`config.mk`:
```
export PLATFORM = asap7
export DESIGN_NAME = spike_rate_decoder_flat
export DESIGN_NICKNAME = d
export VERILOG_FILES = /design/src/rtl/snn_pkg.sv /design/src/rtl/spike_rate_decoder_if.sv /design/src/rtl/spike_counter_sat.sv /design/src/rtl/spike_rate_decoder.sv /design/src/flat_wrapper.sv
export SDC_FILE = /design/constraint.sdc
export NUM_CORES = 1
export LEC_CHECK = 0
export ABC_AREA = 1
export BUFFER_PORTS_ARGS = -buffer_cell BUFx2_ASAP7_75t_R
export CAP_MARGIN = 20
export CORE_UTILIZATION = 53
export CORNER = TC
export DETAILED_ROUTE_END_ITERATION = 8
export PLACE_DENSITY = 0.83
export SETUP_SLACK_MARGIN = 15.0
export SYNTH_ARGS = -nofsm -noshare
export SYNTH_HDL_FRONTEND = slang
export SYNTH_SLANG_ARGS = --single-unit
```
`constraint.sdc`:
```
# times in ps, capacitances in fF
create_clock -name clk -period 450 [get_ports clk]
set_input_delay 22.5 -clock clk [delete_from_list [all_inputs] [get_ports clk]]
set_output_delay 22.5 -clock clk [all_outputs]
set_load 2 [all_outputs]
```
`src/rtl/snn_pkg.sv`:
```
// Shared types and helpers for the spiking-pipeline readout blocks.
package snn_pkg;

  typedef enum logic [1:0] {
    IDLE   = 2'd0,
    COUNT  = 2'd1,
    ARGMAX = 2'd2,
    HOLD   = 2'd3
  } state_e;

  localparam int DEF_NUM_CH = 10;
  localparam int DEF_CNT_W  = 8;
  localparam int DEF_WIN_W  = 8;

  // Generic-width saturating increment; callers zero-extend and truncate.
  function automatic logic [31:0] sat_inc(input logic [31:0] val, input logic [31:0] max_val);
    return (val >= max_val) ? max_val : val + 32'd1;
  endfunction

endpackage

```
`src/rtl/spike_rate_decoder_if.sv`:
```
// Host-side bundle of the spike rate decoder: window control, spike inputs and result handshake.
interface spike_rate_decoder_if #(
  parameter int NUM_CH = 10,
  parameter int CNT_W  = 8,
  parameter int WIN_W  = 8
);
  localparam int IDX_W = $clog2(NUM_CH);

  logic                    start;
  logic [WIN_W-1:0]        window_len;
  logic                    step;
  logic [NUM_CH-1:0]       spk_in;
  logic                    busy;
  logic                    out_valid;
  logic                    out_ready;
  logic [NUM_CH*CNT_W-1:0] counts;
  logic [IDX_W-1:0]        winner;
  logic                    no_spike;

  modport master (
    output start, window_len, step, spk_in, out_ready,
    input  busy, out_valid, counts, winner, no_spike
  );

  modport slave (
    input  start, window_len, step, spk_in, out_ready,
    output busy, out_valid, counts, winner, no_spike
  );

endinterface

```
`src/rtl/spike_counter_sat.sv`:
```
// Single per-channel spike counter: synchronous clear, enable-gated saturating increment.
module spike_counter_sat
  import snn_pkg::*;
#(
  parameter int CNT_W = DEF_CNT_W
) (
  input  logic             clk,
  input  logic             rst_n,
  input  logic             clr_i,
  input  logic             en_i,
  output logic [CNT_W-1:0] cnt_o
);

  localparam logic [CNT_W-1:0] CNT_MAX = '1;

  logic [CNT_W-1:0] cnt_q, cnt_d;

  always_comb begin
    cnt_d = cnt_q;
    if (clr_i) begin
      cnt_d = '0;
    end else if (en_i) begin
      cnt_d = CNT_W'(sat_inc(32'(cnt_q), 32'(CNT_MAX)));
    end
  end

  always_ff @(posedge clk or negedge rst_n) begin
    if (!rst_n) begin
      cnt_q <= '0;
    end else begin
      cnt_q <= cnt_d;
    end
  end

  assign cnt_o = cnt_q;

endmodule

```
`src/rtl/spike_rate_decoder.sv`:
```
// Counts spikes per channel over a window of timesteps, then scans for the winning channel
// and offers counts/winner on a valid/ready handshake.
module spike_rate_decoder
  import snn_pkg::*;
#(
  parameter int NUM_CH = DEF_NUM_CH,
  parameter int CNT_W  = DEF_CNT_W,
  parameter int WIN_W  = DEF_WIN_W
) (
  input  logic               clk,
  input  logic               rst_n,
  spike_rate_decoder_if.slave bus
);

  localparam int              IDX_W    = $clog2(NUM_CH);
  localparam logic [IDX_W-1:0] LAST_IDX = IDX_W'(NUM_CH - 1);

  state_e           state_q, state_d;
  logic [WIN_W-1:0] steps_left_q, steps_left_d;
  logic [IDX_W-1:0] idx_q, idx_d;
  logic [IDX_W-1:0] best_idx_q, best_idx_d;
  logic [CNT_W-1:0] best_val_q, best_val_d;
  logic             any_q, any_d;
  logic [IDX_W-1:0] winner_q, winner_d;
  logic             no_spike_q, no_spike_d;

  logic [CNT_W-1:0] cnt [NUM_CH];
  logic [CNT_W-1:0] cur_val;
  logic             start_ok, step_ok, last_step, scan_last, take;

  assign start_ok  = (state_q == IDLE) && bus.start;
  assign step_ok   = (state_q == COUNT) && bus.step;
  assign last_step = step_ok && (steps_left_q == WIN_W'(1));
  assign scan_last = (state_q == ARGMAX) && (idx_q == LAST_IDX);
  assign cur_val   = cnt[idx_q];
  // The first scanned channel always seeds the running best; strict > keeps ties on the lowest index.
  assign take      = (idx_q == '0) || (cur_val > best_val_q);

  for (genvar gi = 0; gi < NUM_CH; gi++) begin : g_ch
    spike_counter_sat #(
      .CNT_W (CNT_W)
    ) u_cnt (
      .clk   (clk),
      .rst_n (rst_n),
      .clr_i (start_ok),
      .en_i  (step_ok & bus.spk_in[gi]),
      .cnt_o (cnt[gi])
    );
    assign bus.counts[gi*CNT_W +: CNT_W] = cnt[gi];
  end

  always_ff @(posedge clk or negedge rst_n) begin
    if (!rst_n) begin
      state_q <= IDLE;
    end else begin
      state_q <= state_d;
    end
  end

  always_comb begin
    state_d = state_q;
    unique case (state_q)
      IDLE:    if (bus.start) state_d = (bus.window_len == '0) ? ARGMAX : COUNT;
      COUNT:   if (last_step) state_d = ARGMAX;
      ARGMAX:  if (idx_q == LAST_IDX) state_d = HOLD;
      HOLD:    if (bus.out_ready) state_d = IDLE;
      default: state_d = IDLE;
    endcase
  end

  always_comb begin
    bus.busy      = (state_q != IDLE);
    bus.out_valid = (state_q == HOLD);
    bus.winner    = winner_q;
    bus.no_spike  = no_spike_q;
  end

  always_comb begin
    steps_left_d = steps_left_q;
    idx_d        = '0;
    best_idx_d   = best_idx_q;
    best_val_d   = best_val_q;
    any_d        = any_q;
    winner_d     = winner_q;
    no_spike_d   = no_spike_q;

    if (start_ok) begin
      steps_left_d = bus.window_len;
    end else if (step_ok) begin
      steps_left_d = steps_left_q - WIN_W'(1);
    end

    if (state_q == ARGMAX) begin
      idx_d = scan_last ? '0 : idx_q + IDX_W'(1);
      if (take) begin
        best_idx_d = idx_q;
        best_val_d = cur_val;
      end
      any_d = ((idx_q == '0) ? 1'b0 : any_q) | (cur_val != '0);
      if (scan_last) begin
        winner_d   = take ? idx_q : best_idx_q;
        no_spike_d = ~(any_q | (cur_val != '0));
      end
    end
  end

  always_ff @(posedge clk or negedge rst_n) begin
    if (!rst_n) begin
      steps_left_q <= '0;
      idx_q        <= '0;
      best_idx_q   <= '0;
      best_val_q   <= '0;
      any_q        <= 1'b0;
      winner_q     <= '0;
      no_spike_q   <= 1'b0;
    end else begin
      steps_left_q <= steps_left_d;
      idx_q        <= idx_d;
      best_idx_q   <= best_idx_d;
      best_val_q   <= best_val_d;
      any_q        <= any_d;
      winner_q     <= winner_d;
      no_spike_q   <= no_spike_d;
    end
  end

endmodule

```
`src/flat_wrapper.sv`:
```
// flat-port wrapper written by rule: the top's interface ports become plain ports
module spike_rate_decoder_flat import snn_pkg::*;
#(
  parameter int NUM_CH = DEF_NUM_CH,
  parameter int CNT_W  = DEF_CNT_W,
  parameter int WIN_W  = DEF_WIN_W
)
  (clk, rst_n, bus_start, bus_window_len, bus_step, bus_spk_in, bus_out_ready, bus_busy, bus_out_valid, bus_counts, bus_winner, bus_no_spike);
  spike_rate_decoder_if #(.NUM_CH(NUM_CH), .CNT_W(CNT_W), .WIN_W(WIN_W)) bus_i ();
  input  logic clk;
  input  logic rst_n;
  input wire logic [$bits(bus_i.start)-1:0] bus_start;
  input wire logic [$bits(bus_i.window_len)-1:0] bus_window_len;
  input wire logic [$bits(bus_i.step)-1:0] bus_step;
  input wire logic [$bits(bus_i.spk_in)-1:0] bus_spk_in;
  input wire logic [$bits(bus_i.out_ready)-1:0] bus_out_ready;
  output wire logic [$bits(bus_i.busy)-1:0] bus_busy;
  output wire logic [$bits(bus_i.out_valid)-1:0] bus_out_valid;
  output wire logic [$bits(bus_i.counts)-1:0] bus_counts;
  output wire logic [$bits(bus_i.winner)-1:0] bus_winner;
  output wire logic [$bits(bus_i.no_spike)-1:0] bus_no_spike;
  assign bus_i.start = bus_start;
  assign bus_i.window_len = bus_window_len;
  assign bus_i.step = bus_step;
  assign bus_i.spk_in = bus_spk_in;
  assign bus_i.out_ready = bus_out_ready;
  assign bus_busy = bus_i.busy;
  assign bus_out_valid = bus_i.out_valid;
  assign bus_counts = bus_i.counts;
  assign bus_winner = bus_i.winner;
  assign bus_no_spike = bus_i.no_spike;
  spike_rate_decoder #(.NUM_CH(NUM_CH), .CNT_W(CNT_W), .WIN_W(WIN_W)) u_core (.clk(clk), .rst_n(rst_n), .bus(bus_i));
endmodule
```
# Word level (Yosys, flattened, before mapping)
# Cells that the tools add are included.
# classes
add_sub_neg,12
n_lt_le_gt_ge,12
n_eq_ne,9
muxes,45
bitwise_logic,14
n_reduce_logical,24
# ops
operator,count
8-bit 2-to-1 mux,34
8-bit by 1-bit adder with 8-bit output (second input constant),10
8-bit >= comparator (second input constant),10
8-bit binary-select mux with 4-bit select,1
2-bit nonzero test,12
4-bit 2-to-1 mux,3
1-bit AND,10
2-bit 2-to-1 mux,5
8-bit by 1-bit == test with 1-bit output (second input constant),1
8-bit greater-than comparator,1
8-bit logical NOT,1
2-bit case mux with 4 select lines,1
8-bit nonzero test,1
8-bit by 1-bit subtractor with 8-bit output (second input constant),1
5-bit >= comparator (second input constant),1
4-bit NOT with 5-bit output,1
4-bit by 1-bit adder with 4-bit output (second input constant),1
2-bit == test (second input constant),2
4-bit == test (second input constant),1
1-bit logical AND,4
4-bit logical NOT,1
2-bit by 1-bit inequality test with 1-bit output (second input constant),2
2-bit inequality test (second input constant),2
2-bit AND reduction,2
7 further kinds,8
# word_totals
register_bits,112
in_bits,23
out_inout_bits,87
wordCells,134

# Longest topological paths before layout
# Gate-level depths: netlist (run 1).
# depth
word_depth,7
depth_mapped,17
mapped_depth_nobuf,15

# By module
# From an unflattened synthesis (run 1), not the netlist that was laid out.
# hier_totals
cells_unflattened,1053
area_unflattened_um2,136.206
# by_module_without_submodules
mod,n_inst,cells_per_inst,area_each_um2,seq_area_each_um2
spike_counter_sat,10,59,8.019,3.033
spike_rate_decoder,1,463,56.016,12.131

# Least setup slack after synthesis (run 1)
# No wires, ideal clock.
# synth_timing
kind,register to register
startpoint,register u_core.idx_q[1]
endpoint,register u_core.best_val_q[7]
setup_ps,22.8
t_arrival_ps,399.4
required_time_ps,427.2
path_slack_ps,27.8
path_stages_with_launch,17
n_path_buf,2
synth_period_minus_slack_ps,422.2
path_cell_list,DFFASRHQNx1 BUFx12f INVx6 NOR2x2 NAND2x2 NOR2x1 NOR2x1 OAI21x1 XOR2x2 NOR2x2 NAND2x2 INVx2 NAND2x1 AOI21x1 BUFx6f NOR3x1 NOR2x2
# synth_between
elab_chain_len,7
elab_cells_between_ends,8
classes_between,1 x order compare; 3 x mux; 1 x bitwise; 3 x reduce/logical
# synth_rtl
item,line,source
start: declaration,spike_rate_decoder.sv:20,"logic [IDX_W-1:0] idx_q, idx_d;"
start signal: assignment,spike_rate_decoder.sv:118,idx_q <= idx_d;
4-bit NOT with 5-bit output (not written as such),spike_rate_decoder.sv:35,assign cur_val = cnt[idx_q];
8-bit binary-select mux with 4-bit select,spike_rate_decoder.sv:35,
8-bit 2-to-1 mux (not written as such) (2 in a row),spike_rate_decoder.sv:35,
8-bit greater-than comparator,spike_rate_decoder.sv:37,assign take = (idx_q == '0) || (cur_val > best_val_q);
1-bit logical OR,spike_rate_decoder.sv:37,
2-bit AND reduction (no source line),--,
end signal: assignment,spike_rate_decoder.sv:120,best_val_q <= best_val_d;
end: declaration,spike_rate_decoder.sv:22,"logic [CNT_W-1:0] best_val_q, best_val_d;"
# Several ways; a longest one is shown, not always the timed one. The select of a mux whose other input is x is not followed.
# A chain may end at the register's enable or synchronous reset.

# Worst setup path after layout (run 1)
# Same ends and word-level chain as after synthesis.

==> flow_metrics.py, run 1 <==
metrics = {
    "cts": {
        "ctsLongestPathBuffers": 2,
        "cts.clk_slew.worst_paths_ps": 33,
        "numCtsBuffers": 9,
        "cts_tree": "done",
        "htree_levels": 3,
        "insertion_delay_ps": 70,
        "cts-root-buf": "BUFx4",
        "cts_sinks": 112,
    },
    "sta": {
        "setup_viol": 0,
        "finalClockSkew_ps": 6.48,
        "period_minus_slack_ps": 427,
        "totalNegativeSetupSlack_ps": 0,
        "maxSlewHeadroom": 0.415,
        "hold_slack_ps": 3.92,
        "hold_violations": 0,
        "tightest_slew_ps": 187,
        "rsz0062_at_grt": "false",
        "finalWorstSetupSlack_ps": 23.4,
        "slew_viol_final": 0,
        "fin_crit_sh": 0.948,
        "fmax_mhz": 2340,
    },
    "yosys": {
        "syn_area_per_cell_sq_um": 0.126,
        "ys_top_cells_by_count": "INVx1 (163), NAND2x1 (118), DFFASRHQNx1 (112)",
        "synth_largest_area_cell": "DFFASRHQNx1",
        "yosysMostFrequentCell": "INVx1",
        "ys_seq_area_frac": 0.365,
        "netlist_instances": 923,
        "netlist_top_cells_area": "DFFASRHQNx1 (36%), NAND2x1 (8.9%), AO32x1 (6.7%), AO21x1 (6.5%), NOR2x1 (6.3%)",
        "synth_seq_cells": 112,
        "synth-main-ff-cell": "DFFASRHQNx1",
        "async_reset_ff_frac": 1.00,
        "yosysUniqueCellTypes": 36,
        "yosysWarnings": 1,
        "synth_top_area_frac": 0.365,
        "mappedNetlistArea_sq_um": 116,
    },
    "hold_path": {
        "whs_endpoint": "u_core.steps_left_q[0]$_DFFE_PN0P_",
        "holdPathStages": 4,
        "hold_class": "in2reg",
        "worstHoldStart": "bus_window_len[0]",
    },
    "finish": {
        "drive_gt1_frac": 0.239,
        "diodes": 0,
        "multiInputGateArea_sq_um": 63.6,
        "final_util": 0.644,
        "area_growth_pct": 19.2,
        "nFillCells": 1118,
        "final_nets": 1229,
        "ff_latch_area_sq_um": 42.5,
    },
    "grt": {
        "grt_pass1_vias": 8556,
        "grt_pass1_wl_mm": 4.12,
        "overflow": 0,
        "grt_max_degree": 86,
        "track_usage": 0.110,
    },
    "setup_path": {
        "crit_start": "u_core.idx_q[1]$_DFF_PN0_",
        "cp_cell_sequence": "BUFx10 -> INVx6 -> NOR2x2 -> BUFx3 -> NAND2x1 -> AOI21x1 -> AOI21x1 -> INVx1 -> OAI21x1 -> NAND3x1 -> NOR3x1 -> NAND2x1 -> AOI21x1 -> BUFx6f -> NOR3x1 -> NOR2x2",
        "crit_type": "reg2reg",
        "rr_startpoint": "u_core.idx_q[1]$_DFF_PN0_",
        "crit_path_max_incr_delay_ps": 70,
        "critPathSlowestCell": "DFFASRHQNx1",
        "cp.arrival_ps": 478,
        "r2r_slack_ps": 23,
        "critPathLaunchType": "flip-flop",
        "r2r_cells": 16,
        "cp_common_cell": "AOI21x1",
        "cp.required_ps": 501,
        "end_kind": "flip-flop",
        "path_max_fanout": 8,
        "reg2reg_to": "u_core.best_val_q[7]$_DFFE_PN0P_",
    },
    "pwr": {
        "p_leak_uw": 0.112,
        "ir_drop_mv": 3.18,
        "powerDensity_mw_per_mm2": 9270,
    },
    "floorplan": {
        "core_sq_um": 216,
        "fp.dieH_um": 16.8,
        "dieArea_sq_um": 283,
        "die_w_um": 16.8,
        "start_util": 0.540,
        "ios": 110,
        "fp-row-count": 54,
    },
    "drt": {
        "first_pass_iters": 4,
        "via_per_inst": 7.20,
        "route.detailed.drc": 0,
        "post_drt_wl_per_cell_um": 1.98,
        "drt_iter0_drc": 259,
        "routed_wl_mm": 2.61,
        "drtAntennaViolNets": 0,
        "vias": 9503,
    },
    "placement": {
        "io_buffers": 109,
        "hpwlAfterDp_mm": 1.92,
        "pre_cts_slack_ps": -10.6,
        "gp_congestion": 0.592,
    },
    "run": {
        "max-cap-violations": 0,
    },
    "run_status": {
        "status": "finished, final reports clean",
    },
}
[cells in the final DEF, fill, tap and decap left out, types with 35 or more instances in the layout]
master / synthesis / layout
NOR2x1: 84 / 83
BUFx2: 15 / 147
AO32x1: 67 / 67
INVx1: 163 / 162
NAND2x1: 118 / 117
OAI21x1: 47 / 47
AOI21x1: 49 / 49
AO21x1: 87 / 87
AND2x2: 36 / 35
TIEHIx1: 1 / 112
DFFASRHQNx1: 112 / 112
[area by class of cell]
| cell class | count | share of cell area |
|---|---|---|
| clock buffer | 11 | 0.00935 |
| clock inverter | 5 | 0.00336 |
| inverter | 170 | 0.0552 |
| multi-input combinational | 611 | 0.458 |
| sequential | 112 | 0.306 |
| tap | 108 | 0.0227 |
| tie | 112 | 0.0353 |
| timing repair buffer | 190 | 0.110 |
[logic make-up (layout without fill, tap and decap cells)]
group / count (synthesis) / after routing / share of synthesized area
AO/OA/AOI/OAI: 284 / 284 / 0.267
XOR/XNOR: 15 / 15 / 0.0207
buffers and inverters: 199 / 376 / 0.0909
flip-flops: 112 / 112 / 0.365
other: 1 / 112 / 0.000376
AND/OR/NAND/NOR: 312 / 312 / 0.257
[metal layers]
| layer | routed length (um) | global-route usage | vias to the layer above |
|---|---|---|---|
| M5 | 67 | 0.0245 | 0 |
| M4 | 305 | 0.0240 | 74 |
| M2 | 897 | 0.258 | 5148 |
| M7 | 0 | 0 | - |
| M6 | 0 | 0 | 0 |
| M3 | 1340 | 0.231 | 731 |
| M1 | - | - | 3550 |
[sequential cells by signal, summed over array words and instances, names as in the netlist]
name and flops:
u_core.g_ch.u_cnt.cnt_o 80, u_core.best_val_q 8, u_core.steps_left_q 8, u_core.best_idx_q 4, u_core.bus.winner 4, u_core.idx_q 4, u_core.state_q 2, u_core.any_q 1
u_core.bus.no_spike 1
[where the power goes]
part           internal [uW]  switching [uW]  leakage, uW
logic                    308             451       0.0935
clock network           59.3             103      0.00218
registers                297            67.5       0.0168
total                    664             622        0.112
[how the worst max path moves through the flow]
stage          slack (ps)                          endpoint  cells past startpoint
3_5_place_dp          -11  u_core.bus.winner[0]$_DFFE_PN0P_                     15
6_report               23  u_core.best_val_q[7]$_DFFE_PN0P_                     16
2_1_floorplan          28  u_core.best_val_q[7]$_DFFE_PN0P_                     16
3_3_place_gp            3  u_core.bus.winner[0]$_DFFE_PN0P_                     15
5_1_grt                10  u_core.bus.winner[0]$_DFFE_PN0P_                     17
4_1_cts                16  u_core.bus.winner[0]$_DFFE_PN0P_                     17
[worst max-delay path, delay by kind of cell (launching register included)]
kind,cells,cell delay (ps)
buffers and inverters,5,122
flip-flops,1,70
AO/OA/AOI/OAI,4,85
AND/OR/NAND/NOR,7,123
[timing repair]
action	CTS	global route
endpoints found under the hold margin	96	1
gates resized for setup	2	13
setup buffers	3	19
hold buffers	38	1
setup endpoints to repair	16	16
gates cloned	1	2
pin swaps	1	13
[stage by stage]
| stage | total power, uW | cells | cell area [sq um] |
|---|---|---|---|
| final | 1290 | 1319 | 139 |
| after global routing | 1330 | 1319 | 139 |
| after CTS | 1240 | 1297 | 136 |
| after detailed placement | 1070 | 1239 | 131 |
| after global placement | 1060 | 1239 | 131 |
| after floorplan | 965 | 1034 | 121 |
(Power assumes the default switching activity.)
==> run 2: changes to the inputs <==
Settings changed: ABC_AREA 1 to 0, PLACE_DENSITY 0.83 to 0.84.
==> run 2 against run 1 <==
Compared with the run above: utilization decreased by 1.3 points; clock skew decreased by 0.084 ps; global-route usage shrank 0.090 points; non-clock buffer count fell by 31; clock power is 9% lower; synthesized cell count is 12% lower; largest power group unchanged; highest routed layer unchanged.
==> flow_metrics.py, run 2 <==
metrics = {
    "run_status": {
        "status": "finished, final reports clean",
    },
    "finish": {
        "largest_register_ff_count": 80,
        "drive_gt1_frac": 0.326,
        "layout_commonest_cell": "BUFx2",
        "multiInputGateArea_sq_um": 55.2,
        "final_cell_mix": "BUFx2 (130), INVx1 (128), DFFASRHQNx1 (112), TIEHIx1 (112), NAND2x1 (83)",
        "final_nets": 1083,
        "area_growth_pct": 17.3,
        "ff_latch_area_sq_um": 42.5,
        "nFillCells": 1094,
        "diodes": 0,
    },
    "sta": {
        "hold_violations": 0,
        "totalNegativeSetupSlack_ps": 0,
        "fmax_mhz": 2280,
        "setup_viol": 0,
        "period_minus_slack_ps": 439,
        "hold_slack_ps": 1.44,
        "maxSlewHeadroom": 0.217,
        "slew_viol_final": 0,
        "tightest_slew_ps": 251,
        "rsz0062_at_grt": "true",
        "finalClockSkew_ps": 6.40,
        "fin_crit_sh": 0.975,
    },
    "yosys": {
        "mappedNetlistArea_sq_um": 107,
        "ys_top_cells_by_count": "INVx1 (128), DFFASRHQNx1 (112), NAND2x1 (84)",
        "synth_top_area_frac": 0.398,
        "yosysWarnings": 1,
        "syn_area_per_cell_sq_um": 0.131,
        "ys_seq_area_frac": 0.398,
        "synth_seq_cells": 112,
        "netlist_top_cells_area": "DFFASRHQNx1 (40%), OA211x2 (7.5%), NAND2x1 (6.9%), AO21x1 (6.2%), INVx1 (5.2%)",
        "synth_largest_area_cell": "DFFASRHQNx1",
        "yosysUniqueCellTypes": 43,
        "yosysMostFrequentCell": "INVx1",
        "async_reset_ff_frac": 1.00,
        "netlist_instances": 816,
        "synth-main-ff-cell": "DFFASRHQNx1",
    },
    "pwr": {
        "p_int_uw": 1090,
        "p_leak_uw": 0.0930,
        "powerDensity_mw_per_mm2": 15300,
        "ir_drop_mv": 5.19,
        "p_sw_uw": 832,
        "clockPowerShare": 0.077,
        "power_uw": 1920,
        "switching_share": 0.434,
        "p_comb_frac": 0.613,
        "power_frac_seq": 0.310,
    },
    "setup_path": {
        "r2r_cells": 11,
        "crit_start": "u_core.idx_q[1]$_DFF_PN0_",
        "cp.required_ps": 503,
        "reg2reg_to": "u_core.best_val_q[1]$_DFFE_PN0P_",
        "path_max_fanout": 18,
        "r2r_slack_ps": 11,
        "end_kind": "flip-flop",
        "rr_startpoint": "u_core.idx_q[1]$_DFF_PN0_",
        "crit_type": "reg2reg",
        "critPathLaunchType": "flip-flop",
        "crit_path_end": "u_core.best_val_q[1]$_DFFE_PN0P_",
        "cp.arrival_ps": 491,
    },
    "floorplan": {
        "fp-row-count": 52,
        "start_util": 0.537,
        "fp.dieH_um": 16.2,
        "ios": 110,
        "dieArea_sq_um": 262,
        "core_sq_um": 199,
        "die_w_um": 16.2,
    },
    "drt": {
        "first_pass_iters": 4,
        "drtAntennaViolNets": 0,
        "drt_iter0_drc": 263,
        "routed_wl_mm": 2.39,
        "via_per_inst": 7.53,
        "vias": 8792,
        "post_drt_wl_per_cell_um": 2.04,
        "route.detailed.drc": 0,
    },
    "hold_path": {
        "hold_class": "in2reg",
    },
    "placement": {
        "io_buffers": 109,
        "gp_congestion": 0.583,
        "hpwlAfterDp_mm": 1.77,
    },
    "cts": {
        "cts-root-buf": "BUFx4",
        "insertion_delay_ps": 71,
        "htree_levels": 3,
        "cts_sinks": 112,
        "numCtsBuffers": 9,
        "cts.clk_slew.worst_paths_ps": 35,
        "cts_tree": "done",
        "ctsLongestPathBuffers": 2,
    },
    "grt": {
        "overflow": 0,
        "grt_pass1_wl_mm": 3.79,
        "grt_max_degree": 68,
        "track_usage": 0.109,
        "grt_pass1_vias": 7849,
    },
    "run": {
        "max-cap-violations": 0,
    },
}
-- run 2: changes by cell type after synthesis, sizes merged, moves of 15 or more --
cell	before	now
AND2	36	16
AO32	67	5
AOI21	49	20
INV	170	129
NAND2	121	85
NOR2	88	20
NOR3	15	0
OA21	11	41
OA211	5	69
OAI21	47	13
OR2	0	17
OR3	6	63
OR4	1	20
-- run 2: per-layer routing --
metal | up-vias | part of all wire | GRT usage | wire, um
M1 | 3231 | - | - | -
M2 | 4752 | 0.34 | 0.257 | 803
M3 | 706 | 0.50 | 0.224 | 1200
M4 | 103 | 0.12 | 0.0241 | 295
M5 | 0 | 0.035 | 0.0303 | 83
M6 | 0 | 0 | 0 | 0
M7 | - | 0 | 0 | 0
-- run 2: cell type report --
type	instances	share of cell area
Multi-Input combinational cell	537	0.441
Tie cell	112	0.0391
Timing Repair Buffer	159	0.0983
Tap cell	104	0.0242
Clock inverter	5	0.00594
Sequential cell	112	0.339
Clock buffer	9	0.00734
Inverter	129	0.0453
-- run 2: through the flow --
stage	instances	utilization	worst slack, ps	area [sq um]
after floorplan	927	-	30.6	112
after global placement	1127	0.611	14.9	121
after detailed placement	1127	0.611	10.5	121
after CTS	1163	0.628	15.9	125
after global routing	1167	0.630	7.12	125
final	1167	0.630	11.2	125
-- run 2: worst min path at each step --
stage                                 start                                        end  slack [ps]  cells after the start
after floorplan                       rst_n                   u_core.any_q$_DFFE_PN0P_           1                      0
after global placement    bus_window_len[2]         u_core.steps_left_q[2]$_DFFE_PN0P_          49                      2
after detailed placement  bus_window_len[2]         u_core.steps_left_q[2]$_DFFE_PN0P_          50                      2
after CTS                             rst_n  u_core.g_ch[3].u_cnt.cnt_o[0]$_DFFE_PN0P_         0.3                      2
after global routing          bus_spk_in[1]  u_core.g_ch[1].u_cnt.cnt_o[2]$_DFFE_PN0P_         0.9                      4
final                         bus_spk_in[1]  u_core.g_ch[1].u_cnt.cnt_o[2]$_DFFE_PN0P_           1                      4
-- run 2: timing repair --
action | in CTS | in global routing
hold buffers | 21 | 1
resized for setup | 1 | 1
pin swaps | 1 | 0
setup buffers | 0 | 3
hold endpoints to repair | 78 | 5
setup endpoints to repair | 10 | 16
cloned | 1 | 0
-- run 2: cells by family after synthesis --
family	Yosys count	share of synthesized area
simple gates	262	0.221
flops	112	0.398
buf+inv	167	0.0869
other cells	1	0.000410
xor+xnor	9	0.0138
compound gates	264	0.279
fa+ha+maj	1	0.00123
-- run 2: critical path, stage by stage (launching register included) --
cell and delay (ps):
DFFASRHQNx1 69, BUFx6f 29, BUFx6f 30, NAND2x1 11
OA211x2 38, OA21x2 24, AO221x1 41, XNOR2x2 34
AND4x2 47, AO21x2 35, BUFx3 29, OA211x2 29
-- run 2: power groups by stage --
| stage | clock network [uW] | registers (uW) | logic [uW] |
|---|---|---|---|
| floorplan | 0 | 562 | 978 |
| global placement | 0 | 599 | 1140 |
| detailed placement | 0 | 600 | 1150 |
| CTS | 148 | 593 | 1160 |
| global route | 156 | 605 | 1230 |
| finish | 148 | 595 | 1180 |
